**config.mk**
```make
export PLATFORM = ihp-sg13g2
export DESIGN_NAME = mem_wb_stage
export DESIGN_NICKNAME = d
export VERILOG_FILES = /design/src/rtl/mem_wb_stage_pkg.sv /design/src/rtl/mem_wb_stage_dmem_access_fsm.sv /design/src/rtl/mem_wb_stage.sv
export SDC_FILE = /design/constraint.sdc
export NUM_CORES = 1
export LEC_CHECK = 0
export BUFFER_PORTS_ARGS = -buffer_cell sg13g2_buf_1
export CORE_MARGIN = 20
export CORE_UTILIZATION = 45
export CTS_CLUSTER_SIZE = 7
export DETAILED_ROUTE_END_ITERATION = 8
export PLACE_DENSITY_LB_ADDON = 0.12
export SLEW_MARGIN = 20
export SYNTH_ARGS = -nofsm -noshare
export SYNTH_HDL_FRONTEND = slang
export SYNTH_SLANG_ARGS = --single-unit
```
**constraint.sdc**
```tcl
create_clock -name clk -period 1.4 [get_ports clk]
set_input_delay 0.28 -clock clk [delete_from_list [all_inputs] [get_ports clk]]
set_output_delay 0.28 -clock clk [all_outputs]
set_load 0.1 [all_outputs]
```
**src/rtl/mem_wb_stage_pkg.sv**
```systemverilog
// Shared pipeline definitions for the MEM stage: data width, write-back select
// encodings and the data-memory access state enum.
package mem_wb_stage_pkg;

    localparam int DATA_W = 32;

    localparam logic [1:0] WB_SEL_ALU = 2'b00;
    localparam logic [1:0] WB_SEL_MEM = 2'b01;
    localparam logic [1:0] WB_SEL_PC4 = 2'b10;

    typedef enum logic [1:0] {
        MS_IDLE = 2'b00,
        MS_REQ  = 2'b01,
        MS_RESP = 2'b10
    } mem_state_e;

endpackage

```
**src/rtl/mem_wb_stage_dmem_access_fsm.sv**
```systemverilog
// Data-memory access sequencer: request/grant/response handshake, request
// latches, wait counter with timeout abort, and the per-access done strobe.
module dmem_access_fsm
    import mem_wb_stage_pkg::*;
#(
    parameter int TIMEOUT = 16
)
(
    input  logic              clk,
    input  logic              reset,
    input  logic              i_rd,
    input  logic              i_wr,
    input  logic [DATA_W-1:0] i_addr,
    input  logic [DATA_W-1:0] i_wdata,
    input  logic              i_gnt,
    input  logic              i_rvalid,
    input  logic [DATA_W-1:0] i_rdata,
    output logic              o_req,
    output logic              o_we,
    output logic [DATA_W-1:0] o_addr,
    output logic [DATA_W-1:0] o_wdata,
    output logic              o_done,
    output logic [DATA_W-1:0] o_load_data,
    output logic              o_err
);

    mem_state_e        r_state;
    mem_state_e        w_next;
    logic [7:0]        r_cnt;
    logic              r_we;
    logic [DATA_W-1:0] r_addr;
    logic [DATA_W-1:0] r_wdata;
    logic              r_err;

    logic              w_mem_op;
    logic              w_is_wr;
    logic              w_timeout;
    logic              w_req;
    logic              w_latch;
    logic              w_abort;

    assign w_mem_op  = i_rd | i_wr;
    assign w_is_wr   = i_wr & ~i_rd;
    assign w_timeout = (r_cnt == 8'(TIMEOUT - 1));

    // NOTE: every output of this block gets a default first, so no path can infer a latch.
    always_comb begin
        w_next      = r_state;
        w_req       = 1'b0;
        o_we        = 1'b0;
        o_addr      = '0;
        o_wdata     = '0;
        o_done      = 1'b0;
        o_load_data = '0;
        w_latch     = 1'b0;
        w_abort     = 1'b0;

        case (r_state)
            MS_IDLE: begin
                if (!w_mem_op) begin
                    o_done = 1'b1;
                end else begin
                    w_req   = 1'b1;
                    o_we    = w_is_wr;
                    o_addr  = i_addr;
                    o_wdata = i_wdata;
                    w_latch = 1'b1;
                    if (i_gnt) begin
                        if (w_is_wr) o_done = 1'b1;
                        else         w_next = MS_RESP;
                    end else begin
                        w_next = MS_REQ;
                    end
                end
            end
            MS_REQ: begin
                w_req   = 1'b1;
                o_we    = r_we;
                o_addr  = r_addr;
                o_wdata = r_wdata;
                if (i_gnt) begin
                    if (r_we) begin
                        o_done = 1'b1;
                        w_next = MS_IDLE;
                    end else begin
                        w_next = MS_RESP;
                    end
                end
            end
            MS_RESP: begin
                // Response is only looked for here, so an rvalid in the grant cycle is dropped.
                if (i_rvalid) begin
                    o_done      = 1'b1;
                    o_load_data = i_rdata;
                    w_next      = MS_IDLE;
                end
            end
            default: w_next = MS_IDLE;
        endcase

        if (r_state != MS_IDLE && !o_done && w_timeout) begin
            o_done      = 1'b1;
            o_load_data = '0;
            w_abort     = 1'b1;
            w_next      = MS_IDLE;
        end
    end

    // The IDLE-cycle request is combinational, so it must be gated while reset is held.
    assign o_req = w_req & reset;
    assign o_err = r_err;

    // NOTE: state registers use non-blocking assignments so all flops update from pre-edge values.
    always_ff @(posedge clk or negedge reset) begin
        if (!reset) begin
            r_state <= MS_IDLE;
            r_cnt   <= '0;
            r_we    <= 1'b0;
            r_addr  <= '0;
            r_wdata <= '0;
            r_err   <= 1'b0;
        end else begin
            r_state <= w_next;
            r_err   <= w_abort;
            r_cnt   <= (r_state == MS_IDLE) ? 8'd0 : r_cnt + 8'd1;
            if (w_latch) begin
                r_we    <= w_is_wr;
                r_addr  <= i_addr;
                r_wdata <= i_wdata;
            end
        end
    end

endmodule

```
**src/rtl/mem_wb_stage.sv**
```systemverilog
// MEM stage with MEM/WB pipeline register and data-memory handshake.
// Optional MEM_WB_STORE_FWD_EN forwards MEM/WB write-back data into store data.
module mem_wb_stage
    import mem_wb_stage_pkg::*;
#(
    parameter int TIMEOUT = 16
)
(
    input  logic              clk,
    input  logic              reset,
    input  logic              EX_MEM_MemRead,
    input  logic              EX_MEM_MemWrite,
    input  logic              EX_MEM_RegWrite,
    input  logic [1:0]        EX_MEM_MemtoReg,
    input  logic [DATA_W-1:0] EX_MEM_ALUOut,
    input  logic [DATA_W-1:0] EX_MEM_WriteData,
    input  logic [DATA_W-1:0] EX_MEM_PC_add4,
    input  logic [4:0]        EX_MEM_RegWrAddr,
    input  logic [4:0]        EX_MEM_Rt,
    output logic              dmem_req,
    output logic              dmem_we,
    output logic [DATA_W-1:0] dmem_addr,
    output logic [DATA_W-1:0] dmem_wdata,
    input  logic              dmem_gnt,
    input  logic              dmem_rvalid,
    input  logic [DATA_W-1:0] dmem_rdata,
    output logic              Mem_Stall,
    output logic              Mem_Err,
    output logic              MEM_WB_RegWrite,
    output logic [4:0]        MEM_WB_RegWrAddr,
    output logic [DATA_W-1:0] MEM_WB_WriteData,
    output logic [DATA_W-1:0] MEM_WB_ReadData
);

    logic              r_wb_regwrite;
    logic [4:0]        r_wb_regwraddr;
    logic [DATA_W-1:0] r_wb_writedata;
    logic [DATA_W-1:0] r_wb_readdata;

    logic              w_done;
    logic [DATA_W-1:0] w_load_data;
    logic [DATA_W-1:0] w_store_data;
    logic [DATA_W-1:0] w_wb_data;

`ifdef MEM_WB_STORE_FWD_EN
    assign w_store_data = (r_wb_regwrite && r_wb_regwraddr == EX_MEM_Rt && EX_MEM_Rt != 5'd0)
                        ? r_wb_writedata : EX_MEM_WriteData;
`else
    logic w_unused_rt;
    assign w_unused_rt  = ^EX_MEM_Rt;
    assign w_store_data = EX_MEM_WriteData;
`endif

    dmem_access_fsm #(
        .TIMEOUT (TIMEOUT)
    ) u_fsm (
        .clk         (clk),
        .reset       (reset),
        .i_rd        (EX_MEM_MemRead),
        .i_wr        (EX_MEM_MemWrite),
        .i_addr      (EX_MEM_ALUOut),
        .i_wdata     (w_store_data),
        .i_gnt       (dmem_gnt),
        .i_rvalid    (dmem_rvalid),
        .i_rdata     (dmem_rdata),
        .o_req       (dmem_req),
        .o_we        (dmem_we),
        .o_addr      (dmem_addr),
        .o_wdata     (dmem_wdata),
        .o_done      (w_done),
        .o_load_data (w_load_data),
        .o_err       (Mem_Err)
    );

    always_comb begin
        case (EX_MEM_MemtoReg)
            WB_SEL_MEM: w_wb_data = w_load_data;
            WB_SEL_PC4: w_wb_data = EX_MEM_PC_add4;
            default:    w_wb_data = EX_MEM_ALUOut;
        endcase
    end

    assign Mem_Stall = (EX_MEM_MemRead | EX_MEM_MemWrite) & ~w_done;

    // A stalled cycle writes a bubble so the register file never sees a half-finished access.
    always_ff @(posedge clk or negedge reset) begin
        if (!reset) begin
            r_wb_regwrite  <= 1'b0;
            r_wb_regwraddr <= '0;
            r_wb_writedata <= '0;
            r_wb_readdata  <= '0;
        end else if (w_done) begin
            r_wb_regwrite  <= EX_MEM_RegWrite;
            r_wb_regwraddr <= EX_MEM_RegWrAddr;
            r_wb_writedata <= w_wb_data;
            r_wb_readdata  <= w_load_data;
        end else begin
            r_wb_regwrite  <= 1'b0;
            r_wb_regwraddr <= '0;
            r_wb_writedata <= '0;
            r_wb_readdata  <= '0;
        end
    end

    assign MEM_WB_RegWrite  = r_wb_regwrite;
    assign MEM_WB_RegWrAddr = r_wb_regwraddr;
    assign MEM_WB_WriteData = r_wb_writedata;
    assign MEM_WB_ReadData  = r_wb_readdata;

endmodule

```
# Yosys cells after proc, flatten, opt, wreduce, memory -nomap -nowiden

Cells that the tools add are included.

Memories kept: 0
Word-level logic and storage cells: 67
Bits of input ports: 147
Flip-flop bits (word level): 146
Bits in writable memories: 0
Bits in read-only memories: 0
Bits in latches: 0

Eq/ne operators: 9
$lt $le $gt $ge: 0
Mux-type cells: 35
Shifts and indexed selects: 0
Add/subtract/negate cells: 1
Reduce and logical (&&, ||, !) cells: 6
Divide/modulo/power cells: 0
Bitwise operators: 6
$mul: 0

Operator list:

| kind                                                                     | count |
|---|---|
| 32-bit two-way mux                                                       | 7 |
| 32-bit case mux with 2 select lines                                      | 3 |
| 2-bit two-way mux                                                        | 7 |
| 1-bit two-way mux                                                        | 12 |
| 8-bit by 1-bit adder with 8-bit output (second input constant)           | 1 |
| 8-bit by 4-bit equality test with 1-bit output (second input constant)   | 1 |
| 8-bit two-way mux                                                        | 1 |
| 3-bit by 2-bit inequality test with 1-bit output (second input constant) | 2 |
| 2-bit case mux with 3 select lines                                       | 1 |
| 5-bit two-way mux                                                        | 1 |
| 2-bit by 1-bit equality test with 1-bit output (second input constant)   | 2 |
| 2-bit equality test (second input constant)                              | 2 |
| 4-bit inequality test (second input constant)                            | 1 |
| 1-bit case mux with 2 select lines                                       | 2 |
| 4-bit AND reduction                                                      | 1 |
| 1-bit bitwise AND                                                        | 3 |
| 3-bit by 1-bit inequality test with 1-bit output (second input constant) | 1 |
| 1-bit case mux with 3 select lines                                       | 1 |
| 1-bit logical AND                                                        | 2 |
| 2-bit logical NOT                                                        | 1 |
| 1-bit inverter                                                           | 2 |
| 2-bit nonzero test                                                       | 1 |
| 1-bit logical NOT                                                        | 1 |
| 1-bit OR                                                                 | 1 |

# Depth between registers and ports, before layout

Gate-level depths: netlist of run 1.

Depth in word-level cells: 12
Mapped depth: 8
Gate-level depth less buffers: 4

# Hierarchy

Synthesis of run 1 repeated with hierarchy kept, for this count alone.

Cells, all modules: 677
Area total of the unflattened synthesis: 13,329.8 um^2

By module, submodules not included:

| module          | times used | area an instance (um^2) | sequential area each (um^2) | cells each |
|---|---|---|---|---|
| dmem_access_fsm | 1          | 7,053.7                 | 3,723.1                     | 381 |
| mem_wb_stage    | 1          | 6,276.0                 | 3,429.2                     | 296 |

# Worst setup path after synthesis of run 1

No wires, ideal clock.

Path type: input -> output
Start point: in EX_MEM_MemRead
End point: out dmem_we
Slack: -0.023 ns
Data required time: 1.120 ns
Cell stages on the path: 3
Arrival: 1.143 ns
Cells stage by stage: nand2b_1 -> o21ai_1 -> nor2b_1

Longest elaborated chain between the ends: 4

Ends and longest elaborated chain:

| what                                   | RTL line                           | RTL |
|---|---|---|
| start: declaration                     | mem_wb_stage.sv:11                 | `input logic EX_MEM_MemRead,` |
| 1-bit inverter                         | mem_wb_stage_dmem_access_fsm.sv:43 | `assign w_is_wr = i_wr & ~i_rd;` |
| 1-bit bitwise AND                      | mem_wb_stage_dmem_access_fsm.sv:43 |  |
| 1-bit two-way mux (*)                  | mem_wb_stage_dmem_access_fsm.sv:60 | `if (!w_mem_op) begin` |
| 1-bit case mux with 2 select lines (*) | mem_wb_stage_dmem_access_fsm.sv:58 | `case (r_state)` |
| end: declaration                       | mem_wb_stage.sv:21                 | `output logic dmem_we,` |

Every way passes the cells marked *; elsewhere a longest branch is shown, timed or not.

# Worst setup path after layout of run 1

Start point: reg u_fsm.r_state[1]
End point: out dmem_wdata[29]

Longest elaborated chain between the ends: 2

Ends and longest elaborated chain:

| what                                                                                       | RTL line                            | RTL |
|---|---|---|
| start: declaration                                                                         | mem_wb_stage_dmem_access_fsm.sv:27  | `mem_state_e r_state;` |
| start signal: assignment                                                                   | mem_wb_stage_dmem_access_fsm.sv:123 | `r_state <= w_next;` |
| 2-bit by 1-bit equality test with 1-bit output / 2-bit logical NOT (equally long branches) | mem_wb_stage_dmem_access_fsm.sv:58  |  |
| 32-bit case mux with 2 select lines (*)                                                    | mem_wb_stage_dmem_access_fsm.sv:58  |  |
| end: declaration                                                                           | mem_wb_stage.sv:23                  | `output logic [DATA_W-1:0] dmem_wdata,` |

Marked as above.

==> results.cfg, run 1 <==
[grt]
grt_pass1_wl_mm = 46.2
grt_max_degree = 17
first_global_vias = 6133
overflow = 0
grt_use_total_pct = 9.88
antenna_found_initial = 0

[power_and_ir_drop]
p_total_mw = 21.2
p_clk_share_pct = 23.1
seqPwrFrac_pct = 36.3
swShare_pct = 33.3
vdd_drop_max_mv = 18.7
power.static_leakage_nw = 681
p_int_mw = 14.2
power_frac_comb_pct = 40.7
power_density_mw_per_mm2 = 1180
power_switching_mw = 7.08

[worst_setup_path]
critPathLaunch = u_fsm.r_state[1]$_DFFE_PN0P_
worstPathRequired_ns = 1.12
cp_max_fo = 8
slowest_delay_ns = 0.20
cp_cell_sequence = nor2_2 > and2_2 > buf_8 > buf_16 > buf_16 > a22oi_1 > inv_1 > buf_8
critPathLaunchType = flip-flop
crit_type = flip-flop to output port
cp_top_family = buffers and inverters
reg2reg_from = u_fsm.r_state[0]$_DFFE_PN0P_
worst-path-stages = 8
crit_buf_inv = 5
reg2reg_depth = 9
cp_slowest_cell = dfrbpq_2
critical_path_arrival_ns = 1.32
worst_setup_path_end_kind = output port

[route]
wl_per_cell_um = 30.0
detail_route.vias_per_cell = 5.63
drc = 0
routed_wl_mm = 31.4
ant_nets = 0
dr.first_iter.drc_count = 245
firstDrtPassIters = 4
vias = 5883

[run]
cap_violations = 0

[placement]
place_ws_ns = -0.0600
portBuffers = 279
gp_congestion = 0.630
dp.final_hpwl_mm = 24.8

[synth]
synth_mux_area_share_pct = 9.64
synth_fp_nets = 758
ys_types = 29
yosysWarnings = 1
synth_comb_area_leader = compound AO/OA/AOI/OAI gates
synth-simple-area-share_pct = 7.20
ys_ff_latch = 146
ys_seq_area_share_pct = 59.4
synth_area_mm2 = 0.0120
synth_xor_area_share_pct = 0.844
synth_compound_area_share_pct = 12.4
postSynthAreaPerCell_um2 = 19.7
synth_cells = 611

[final_layout]
drive_gt1_share_pct = 20.4
diodes = 0
area_delta_synth_final_pct = 49.8
layout.nets = 1180

[timing]
drv_fanout = 1
slew_headroom_pct = 82.1
max_freq_mhz = 626
fin_skew_ns = 0.00688
rsz0062_at_grt = true
final.setup.worst_slack_ns = -0.196
period_minus_slack_ns = 1.60
tightest_slew_ns = 0.449
hold_viol = 0
finalSetupViolCount = 67
finalCritPeriodShare_pct = 114
maxSlewViolCount = 0

[floorplan]
die-area_mm2 = 0.0415
dieWidth_um = 204
core_mm2 = 0.0259
die_h_um = 204
initial_core_util_pct = 46.5
nWellTaps = 0
top_level_ports = 285
rows = 42

[clock_network]
cts_inserted_buffers = 49
htreeDepth = 5
cts-root-buf = buf_8
cts_sinks = 146
insertion_delay_ns = 0.37
cts_tree = done
cts.path.max_buffers = 3
clk_pin_slew_ns = 0.02

[worst_hold_path]
hp-class = input pin to flip-flop
min_from = EX_MEM_RegWrAddr[2]
hold_depth = 2

[run_status]
status = finished, violations left
violations = max-fanout violations, negative setup slack
==> synthesized netlist by cell type, drive strengths merged <==
| master | n | area (µm²) |
|---|---|---|
| nor3 | 1 | 16.3 |
| and4 | 1 | 14.5 |
| nand4 | 1 | 10.9 |
| a22oi | 96 | 1040 |
| mux2 | 64 | 1160 |
| dfrbpq | 146 | 7150 |
| a221oi | 2 | 29.0 |
| and2 | 2 | 18.1 |
| nand3 | 3 | 27.2 |
| xor2 | 5 | 72.6 |
| and3 | 1 | 12.7 |
| nor4 | 1 | 21.8 |
| nor2 | 44 | 323 |
| inv | 101 | 550 |
| o21ai | 6 | 54.4 |
| nor2b | 12 | 109 |
| buf | 47 | 713 |
| xnor2 | 2 | 29.0 |
| or2 | 2 | 18.1 |
| nand2b | 1 | 9.07 |
| a21oi | 35 | 372 |
| nand3b | 2 | 25.4 |
| nand2 | 36 | 261 |
==> metrics by stage <==
stage | std cells | TNS (ns) | instance area, µm² | hold slack, ns | utilization (%)
after floorplan | 611 | 0 | 12100 | 0.269 | -
after detailed placement | 962 | -1.42 | 15700 | 0.295 | 60.6
after global placement | 962 | -0.698 | 15700 | 0.288 | 60.6
after CTS | 1039 | -9.68 | 17900 | 0.0398 | 69.0
after global routing | 1045 | -16.28 | 18000 | 0.0214 | 69.7
final | 1045 | -10.02 | 18000 | 0.0597 | 69.7
==> cell type report <==
| cell class | instances | area, µm² |
|---|---|---|
| Fill cell | 1139 | 7860 |
| Sequential cell | 146 | 7160 |
| Timing Repair Buffer | 418 | 5100 |
| Multi-Input combinational cell | 317 | 3650 |
| Clock buffer | 49 | 1500 |
| Inverter | 101 | 568 |
| Clock inverter | 14 | 76.2 |
==> timing repair <==
item / 4_1_cts / 5_1_grt
hold buffers: 0 / 0
pin swaps: 35 / 13
setup endpoints to repair: 67 / 76
setup buffers: 14 / 6
resized for setup: 58 / 14
==> cell usage in the layout (no fill, tap or decap), drive strengths merged <==
cell type	synthesis	final
inv	101	115
xor2	5	5
or2	2	2
nand3	3	3
mux2	64	64
buf	47	467
and2	2	2
nor2	44	44
o21ai	6	6
nor2b	12	12
nand2	36	36
dfrbpq	146	146
nor4	1	1
a221oi	2	2
a22oi	96	96
nor3	1	1
xnor2	2	2
nand3b	2	2
nand2b	1	1
a21oi	35	35
and3	1	1
and4	1	1
nand4	1	1
==> sequential cells by signal (all words and copies together) (netlist names) <==
signal and cells:
MEM_WB_ReadData 32, MEM_WB_WriteData 32, u_fsm.r_addr 32, u_fsm.r_wdata 32
u_fsm.r_cnt 8, MEM_WB_RegWrAddr 5, u_fsm.r_state 2, MEM_WB_RegWrite 1
u_fsm.o_err 1, u_fsm.r_we 1
==> per-layer routing <==
metal | routed length, µm | track usage [%]
Metal2 | 16700 | 24.8
Metal3 | 13900 | 15.5
Metal4 | 738 | 0.244
Metal5 | 0 | 0
==> worst register-to-register path, stage by stage (launching register included) <==
cell      delay, ns
dfrbpq_2       0.19
buf_4          0.08
buf_8          0.08
or2_1          0.11
and3_1         0.08
a221oi_1       0.11
buf_1          0.12
buf_2          0.16
buf_2          0.16
a21oi_1        0.05
==> power groups by stage <==
| stage | logic (mW) | registers, mW | clock network, mW |
|---|---|---|---|
| finish | 8.64 | 7.70 | 4.90 |
| global route | 9.01 | 7.78 | 5.13 |
| detailed placement | 7.96 | 7.73 | 0 |
| global placement | 7.89 | 7.69 | 0 |
| CTS | 8.55 | 7.70 | 4.94 |
| floorplan | 4.53 | 8.55 | 0 |
==> final timing paths <==
check | to | slack [ns]
setup / recovery | dmem_wdata[29] | -0.20
hold / removal | MEM_WB_RegWrAddr[2]$_DFF_PN0_ | 0.06
setup reg to reg | MEM_WB_WriteData[14]$_DFF_PN0_ | 0.14
hold reg to reg | u_fsm.r_we$_DFFE_PN0P_ | 0.31
max in group asynchronous | u_fsm.r_addr[25]$_DFFE_PN0P_ | 0.62
min in group asynchronous | u_fsm.r_wdata[13]$_DFFE_PN0P_ | 0.36
==> kinds of logic after synthesis <==
logic type | Yosys count
AOI/OAI and AO/OA | 139
xor gates and xnor gates | 7
buffers and inverters | 148
DFF | 146
muxes | 64
and+or+nand+nor | 107
Power figures use the tool's default switching activity.
==> inputs of run 2 (changes only) <==
==> constraint.sdc (replaced) <==
create_clock -name clk -period 1.3 [get_ports clk]
set_input_delay 0.26 -clock clk [delete_from_list [all_inputs] [get_ports clk]]
set_output_delay 0.26 -clock clk [all_outputs]
set_load 0.1 [all_outputs]
==> results.cfg, run 2 (synthesis gave the netlist of run 1 again) <==
[run_status]
status = finished, violations left
violations = max-fanout violations, negative setup slack

[timing]
final.setup.worst_slack_ns = -0.234
tightest_slew_ns = 0.452
finalSetupViolCount = 67
hold_viol = 0
finalCritPeriodShare_pct = 118
drv_fanout = 1
period_minus_slack_ns = 1.53
rsz0062_at_grt = true
maxSlewViolCount = 0
hold_ws_ns = 0.0397
fin_skew_ns = 0.00619
max_freq_mhz = 652
slew_headroom_pct = 82.0

[final_layout]
utilization_pct = 74.3
drive_gt1_share_pct = 27.1
layout_common_cells = buf_1, dfrbpq_1, buf_8
final_area_mm2 = 0.0192
area_delta_synth_final_pct = 59.7
layout.nets = 1192
diodes = 0
layout_commonest_cell = buf_1
fillers = 1056
finalNonFillerCells = 1057

[worst_setup_path]
worst_setup_path_end_kind = output port
critPathLaunchType = flip-flop
r2r-end = MEM_WB_WriteData[16]$_DFF_PN0_
reg2reg_depth = 10
crit_type = flip-flop to output port
cp_cell_sequence = nor2_2 > and2_2 > buf_8 > buf_16 > buf_16 > a22oi_1 > inv_2 > buf_16
rrSetupSlack_ns = 0.07
critical_path_arrival_ns = 1.27
cp_top_family = buffers and inverters
cp_slowest_cell = dfrbpq_2
cp_max_fo = 8
slowest_delay_ns = 0.19
reg2reg_from = u_fsm.r_state[1]$_DFFE_PN0P_
cpMostUsedCell = buf_16
crit_buf_inv = 5
worstPathRequired_ns = 1.04

[grt]
grt_max_degree = 17
first_global_vias = 6368
grt_use_total_pct = 9.93
antenna_found_initial = 0
overflow = 0
grt_pass1_wl_mm = 46.8

[floorplan]
dieWidth_um = 204
top_level_ports = 285
rows = 42
die-area_mm2 = 0.0415
initial_core_util_pct = 46.5
die_h_um = 204
nWellTaps = 0
core_mm2 = 0.0259

[route]
wl_per_cell_um = 30.2
dr.first_iter.drc_count = 254
wl_metal4_um = 468
wl_metal2_mm = 17.4
vias = 5877
ant_nets = 0
detail_route.vias_per_cell = 5.56
routed_wl_mm = 31.9
firstDrtPassIters = 4
wl_metal3_mm = 14.1
drc = 0

[worst_hold_path]
hold_end = MEM_WB_RegWrAddr[2]$_DFF_PN0_
min_from = EX_MEM_RegWrAddr[2]
hold_depth = 2
hp-class = input pin to flip-flop

[power_and_ir_drop]
p_clk_share_pct = 21.8
power.static_leakage_nw = 642
p_int_mw = 16.2
swShare_pct = 32.8
vdd_drop_max_mv = 25.0
power_switching_mw = 7.90
power_frac_comb_pct = 43.6
power_density_mw_per_mm2 = 1250
seqPwrFrac_pct = 34.6
p_total_mw = 24.0

[placement]
portBuffers = 279
dp.final_hpwl_mm = 24.9
gp_congestion = 0.628
placed_cells = 976
placed_area_mm2 = 0.0161

[clock_network]
cts.path.max_buffers = 3
insertion_delay_ns = 0.37
cts_tree = done
htreeDepth = 5
cts-root-buf = buf_8
cts_sinks = 146
cts_inserted_buffers = 49
clk_pin_slew_ns = 0.03

[run]
cap_violations = 0
==> run 2: cell count changes in the layout (fill, tap and decap cells not counted), moves of 3 or more <==
cell / delta
inv_1: -55
inv_2: +55
buf_16: +33
buf_8: -14
buf_4: -4
buf_1: -3
dfrbpq_1: -3
dfrbpq_2: +3
==> run 2: cell type report <==
class                      count  area, µm²  area share, %
inverter                     101        668           3.47
timing repair buffer         430       6180           32.1
multi-input combinational    317       3650           19.0
sequential                   146       7160           37.2
clock buffer                  49       1500           7.82
clock inverter                14       76.2          0.396
==> run 2: routing by layer <==
metal	vias up	part of all wire [%]	GRT usage (%)
Metal1	3072	-	-
Metal2	2707	54	24.7
Metal5	-	0	0
Metal4	0	1.5	0.0743
Metal3	98	44	15.9
==> run 2: worst reg2reg max path: stages (launching register included) <==
cell	delay, ns
dfrbpq_2	0.19
buf_4	0.10
or2_1	0.11
and3_1	0.08
a221oi_1	0.13
buf_1	0.12
buf_2	0.10
buf_8	0.09
buf_8	0.08
buf_1	0.08
a21oi_1	0.04
==> run 2: worst max path at each step <==
stage / cells after the start / slack (ns) / start / to
after detailed placement: 9 / -0.09 / EX_MEM_MemRead / MEM_WB_WriteData[27]$_DFF_PN0_
after floorplan: 7 / 0.03 / EX_MEM_MemRead / dmem_req
final: 8 / -0.23 / u_fsm.r_state[0]$_DFFE_PN0P_ / dmem_wdata[17]
after CTS: 8 / -0.24 / u_fsm.r_state[1]$_DFFE_PN0P_ / dmem_addr[18]
after global placement: 9 / -0.07 / EX_MEM_MemRead / MEM_WB_WriteData[27]$_DFF_PN0_
after global routing: 8 / -0.33 / u_fsm.r_state[0]$_DFFE_PN0P_ / dmem_wdata[17]
==> run 2: repair_timing <==
action / 4_1_cts / 5_1_grt
setup buffers: 18 / 9
hold buffers: 0 / 0
pin swaps: 28 / 24
gates resized for setup: 85 / 30
setup endpoints to repair: 76 / 105
==> run 2: power by group through the flow <==
stage	clock [mW]	sequential (mW)	combinational, mW
4_1_cts	5.30	8.30	9.92
6_report	5.25	8.31	10.5
3_5_place_dp	0	8.33	8.82
2_1_floorplan	0	9.21	5.00
5_1_grt	5.53	8.40	10.9
3_3_place_gp	0	8.28	8.73
==> run 2: stage by stage <==
| step | setup slack, ns | TNS [ns] |
|---|---|---|
| detailed placement | -0.0917 | -3.77 |
| global route | -0.326 | -18.46 |
| floorplan | 0.0333 | 0 |
| CTS | -0.239 | -14.92 |
| global placement | -0.0723 | -3.20 |
| finish | -0.234 | -12.71 |
==> inputs of run 3 (changes only) <==
--- a/config.mk
+++ b/config.mk
@@ -10,8 +10,8 @@
 export CORE_UTILIZATION = 45
 export CTS_CLUSTER_SIZE = 7
 export DETAILED_ROUTE_END_ITERATION = 8
-export PLACE_DENSITY_LB_ADDON = 0.12
-export SLEW_MARGIN = 20
+export PLACE_DENSITY = 0.78
+export SLEW_MARGIN = 10
 export SYNTH_ARGS = -nofsm -noshare
 export SYNTH_HDL_FRONTEND = slang
 export SYNTH_SLANG_ARGS = --single-unit
==> results.cfg, run 3 (synthesis gave the netlist of run 1 again) <==
[run_status]
status = finished, violations left
violations = max-fanout violations, negative setup slack

[power_and_ir_drop]
power_density_mw_per_mm2 = 1260
vdd_drop_max_mv = 10.3
p_clk_share_pct = 22.3
power_switching_mw = 7.84
p_total_mw = 23.5
seqPwrFrac_pct = 35.3
power_frac_comb_pct = 42.4
power.static_leakage_nw = 677
p_int_mw = 15.7
swShare_pct = 33.3

[grt]
antenna_found_initial = 0
first_global_vias = 6135
grt_use_total_pct = 10.0
grt_pass1_wl_mm = 47.1
overflow = 0
grt_max_degree = 17

[final_layout]
diodes = 0
layout.nets = 1188
drive_gt1_share_pct = 26.2
layout_common_cells = buf_1, dfrbpq_1, buf_8
layout_commonest_cell = buf_1
area_delta_synth_final_pct = 55.0

[route]
ant_nets = 0
vias = 5999
firstDrtPassIters = 4
wl_per_cell_um = 31.0
dr.first_iter.drc_count = 276
drc = 0
routed_wl_mm = 32.7
detail_route.vias_per_cell = 5.70

[worst_setup_path]
rrSetupSlack_ns = 0.08
worstPathRequired_ns = 1.04
critical_path_arrival_ns = 1.32
cp_max_fo = 8
crit_type = flip-flop to output port
reg2reg_depth = 9
worst_setup_path_end_kind = output port
r2r-end = MEM_WB_WriteData[8]$_DFF_PN0_
reg2reg_from = u_fsm.r_state[1]$_DFFE_PN0P_
critPathLaunchType = flip-flop

[timing]
finalSetupViolCount = 67
final.setup.worst_slack_ns = -0.278
finalCritPeriodShare_pct = 121
rsz0062_at_grt = true
fin_skew_ns = 0.00749
hold_ws_ns = 0.0440
hold_viol = 0
max_freq_mhz = 634
maxSlewViolCount = 0
period_minus_slack_ns = 1.58
slew_headroom_pct = 81.6
tightest_slew_ns = 0.462
drv_fanout = 1

[worst_hold_path]
hp-class = input pin to flip-flop
hold_depth = 2
hold_end = MEM_WB_RegWrite$_DFF_PN0_
min_from = EX_MEM_RegWrite

[clock_network]
cts.path.max_buffers = 3
cts_inserted_buffers = 49
cts-root-buf = buf_8
cts_sinks = 146
insertion_delay_ns = 0.36
holdBufCountCts = 0
clk_pin_slew_ns = 0.03
htreeDepth = 5
cts_tree = done

[floorplan]
die_h_um = 204
dieWidth_um = 204
top_level_ports = 285
core_mm2 = 0.0259
die-area_mm2 = 0.0415
initial_core_util_pct = 46.5
rows = 42
nWellTaps = 0

[placement]
dp.final_hpwl_mm = 24.3
gp_congestion = 0.613
place_ws_ns = -0.100
portBuffers = 279

[run]
cap_violations = 0
## run 3: cell count changes in the layout (fill, tap and decap cells not counted)
cell | before | now
buf_16 | 62 | 46
buf_4 | 4 | 10
dfrbpq_1 | 141 | 144
dfrbpq_2 | 5 | 2
buf_1 | 282 | 284
buf_2 | 22 | 24
buf_8 | 109 | 111
nand2_1 | 35 | 36
nand2_2 | 1 | 0
## run 3: through the flow
| step | cell area [µm²] | TNS, ns | utilization, % | instances |
|---|---|---|---|---|
| final | 18700 | -14.29 | 72.1 | 1053 |
| after global routing | 18700 | -20.43 | 72.1 | 1053 |
| after CTS | 18100 | -13.23 | 70.0 | 1045 |
| after detailed placement | 16000 | -3.40 | 61.7 | 976 |
| after global placement | 16000 | -1.36 | 61.7 | 975 |
| after floorplan | 12200 | 0 | - | 611 |
## run 3: how the worst max path moves through the flow
stage	startpoint	endpoint	slack, ns	depth (start not counted)
3_5_place_dp	EX_MEM_MemRead	MEM_WB_WriteData[23]$_DFF_PN0_	-0.10	8
6_report	u_fsm.r_state[1]$_DFFE_PN0P_	dmem_wdata[11]	-0.28	8
2_1_floorplan	EX_MEM_MemRead	dmem_req	0.03	7
5_1_grt	u_fsm.r_state[1]$_DFFE_PN0P_	dmem_wdata[11]	-0.36	8
4_1_cts	u_fsm.r_state[1]$_DFFE_PN0P_	dmem_addr[3]	-0.24	8
3_3_place_gp	EX_MEM_MemRead	MEM_WB_WriteData[28]$_DFF_PN0_	-0.06	8
## run 3: timing repair
action,CTS,global route
pin swaps,18,17
gates resized for setup,50,41
setup buffers,6,8
setup endpoints to repair,67,84
hold endpoints to repair,0,0
## run 3: power groups by stage
stage / clock [mW] / combinational, mW / sequential, mW
2_1_floorplan: 0 / 5.00 / 9.21
3_3_place_gp: 0 / 8.69 / 8.27
3_5_place_dp: 0 / 8.79 / 8.31
4_1_cts: 5.31 / 9.41 / 8.28
5_1_grt: 5.55 / 10.4 / 8.39
6_report: 5.26 / 9.99 / 8.30
## run 3: cell type report
class                      instances  area (µm²)
sequential                       146        7160
multi-input combinational        317        3650
clock inverter                    14        76.2
inverter                         101         668
fill                            1022        7240
timing repair buffer             426        5620
clock buffer                      49        1500
## run 3: routing by layer
layer	vias to the layer above	global-route usage [%]	wire length [µm]
Metal5	-	0	11
Metal4	2	0.212	1120
Metal3	164	15.8	14000
Metal2	2774	25.2	17500
Metal1	3059	-	-
## run 3: critical path, stage by stage, from the launching register on
cell and delay (ns):
dfrbpq_2 0.19, nor2_2 0.07, and2_2 0.15, buf_16 0.11, buf_16 0.08, buf_16 0.06, a22oi_1 0.11, inv_2 0.08
buf_16 0.10
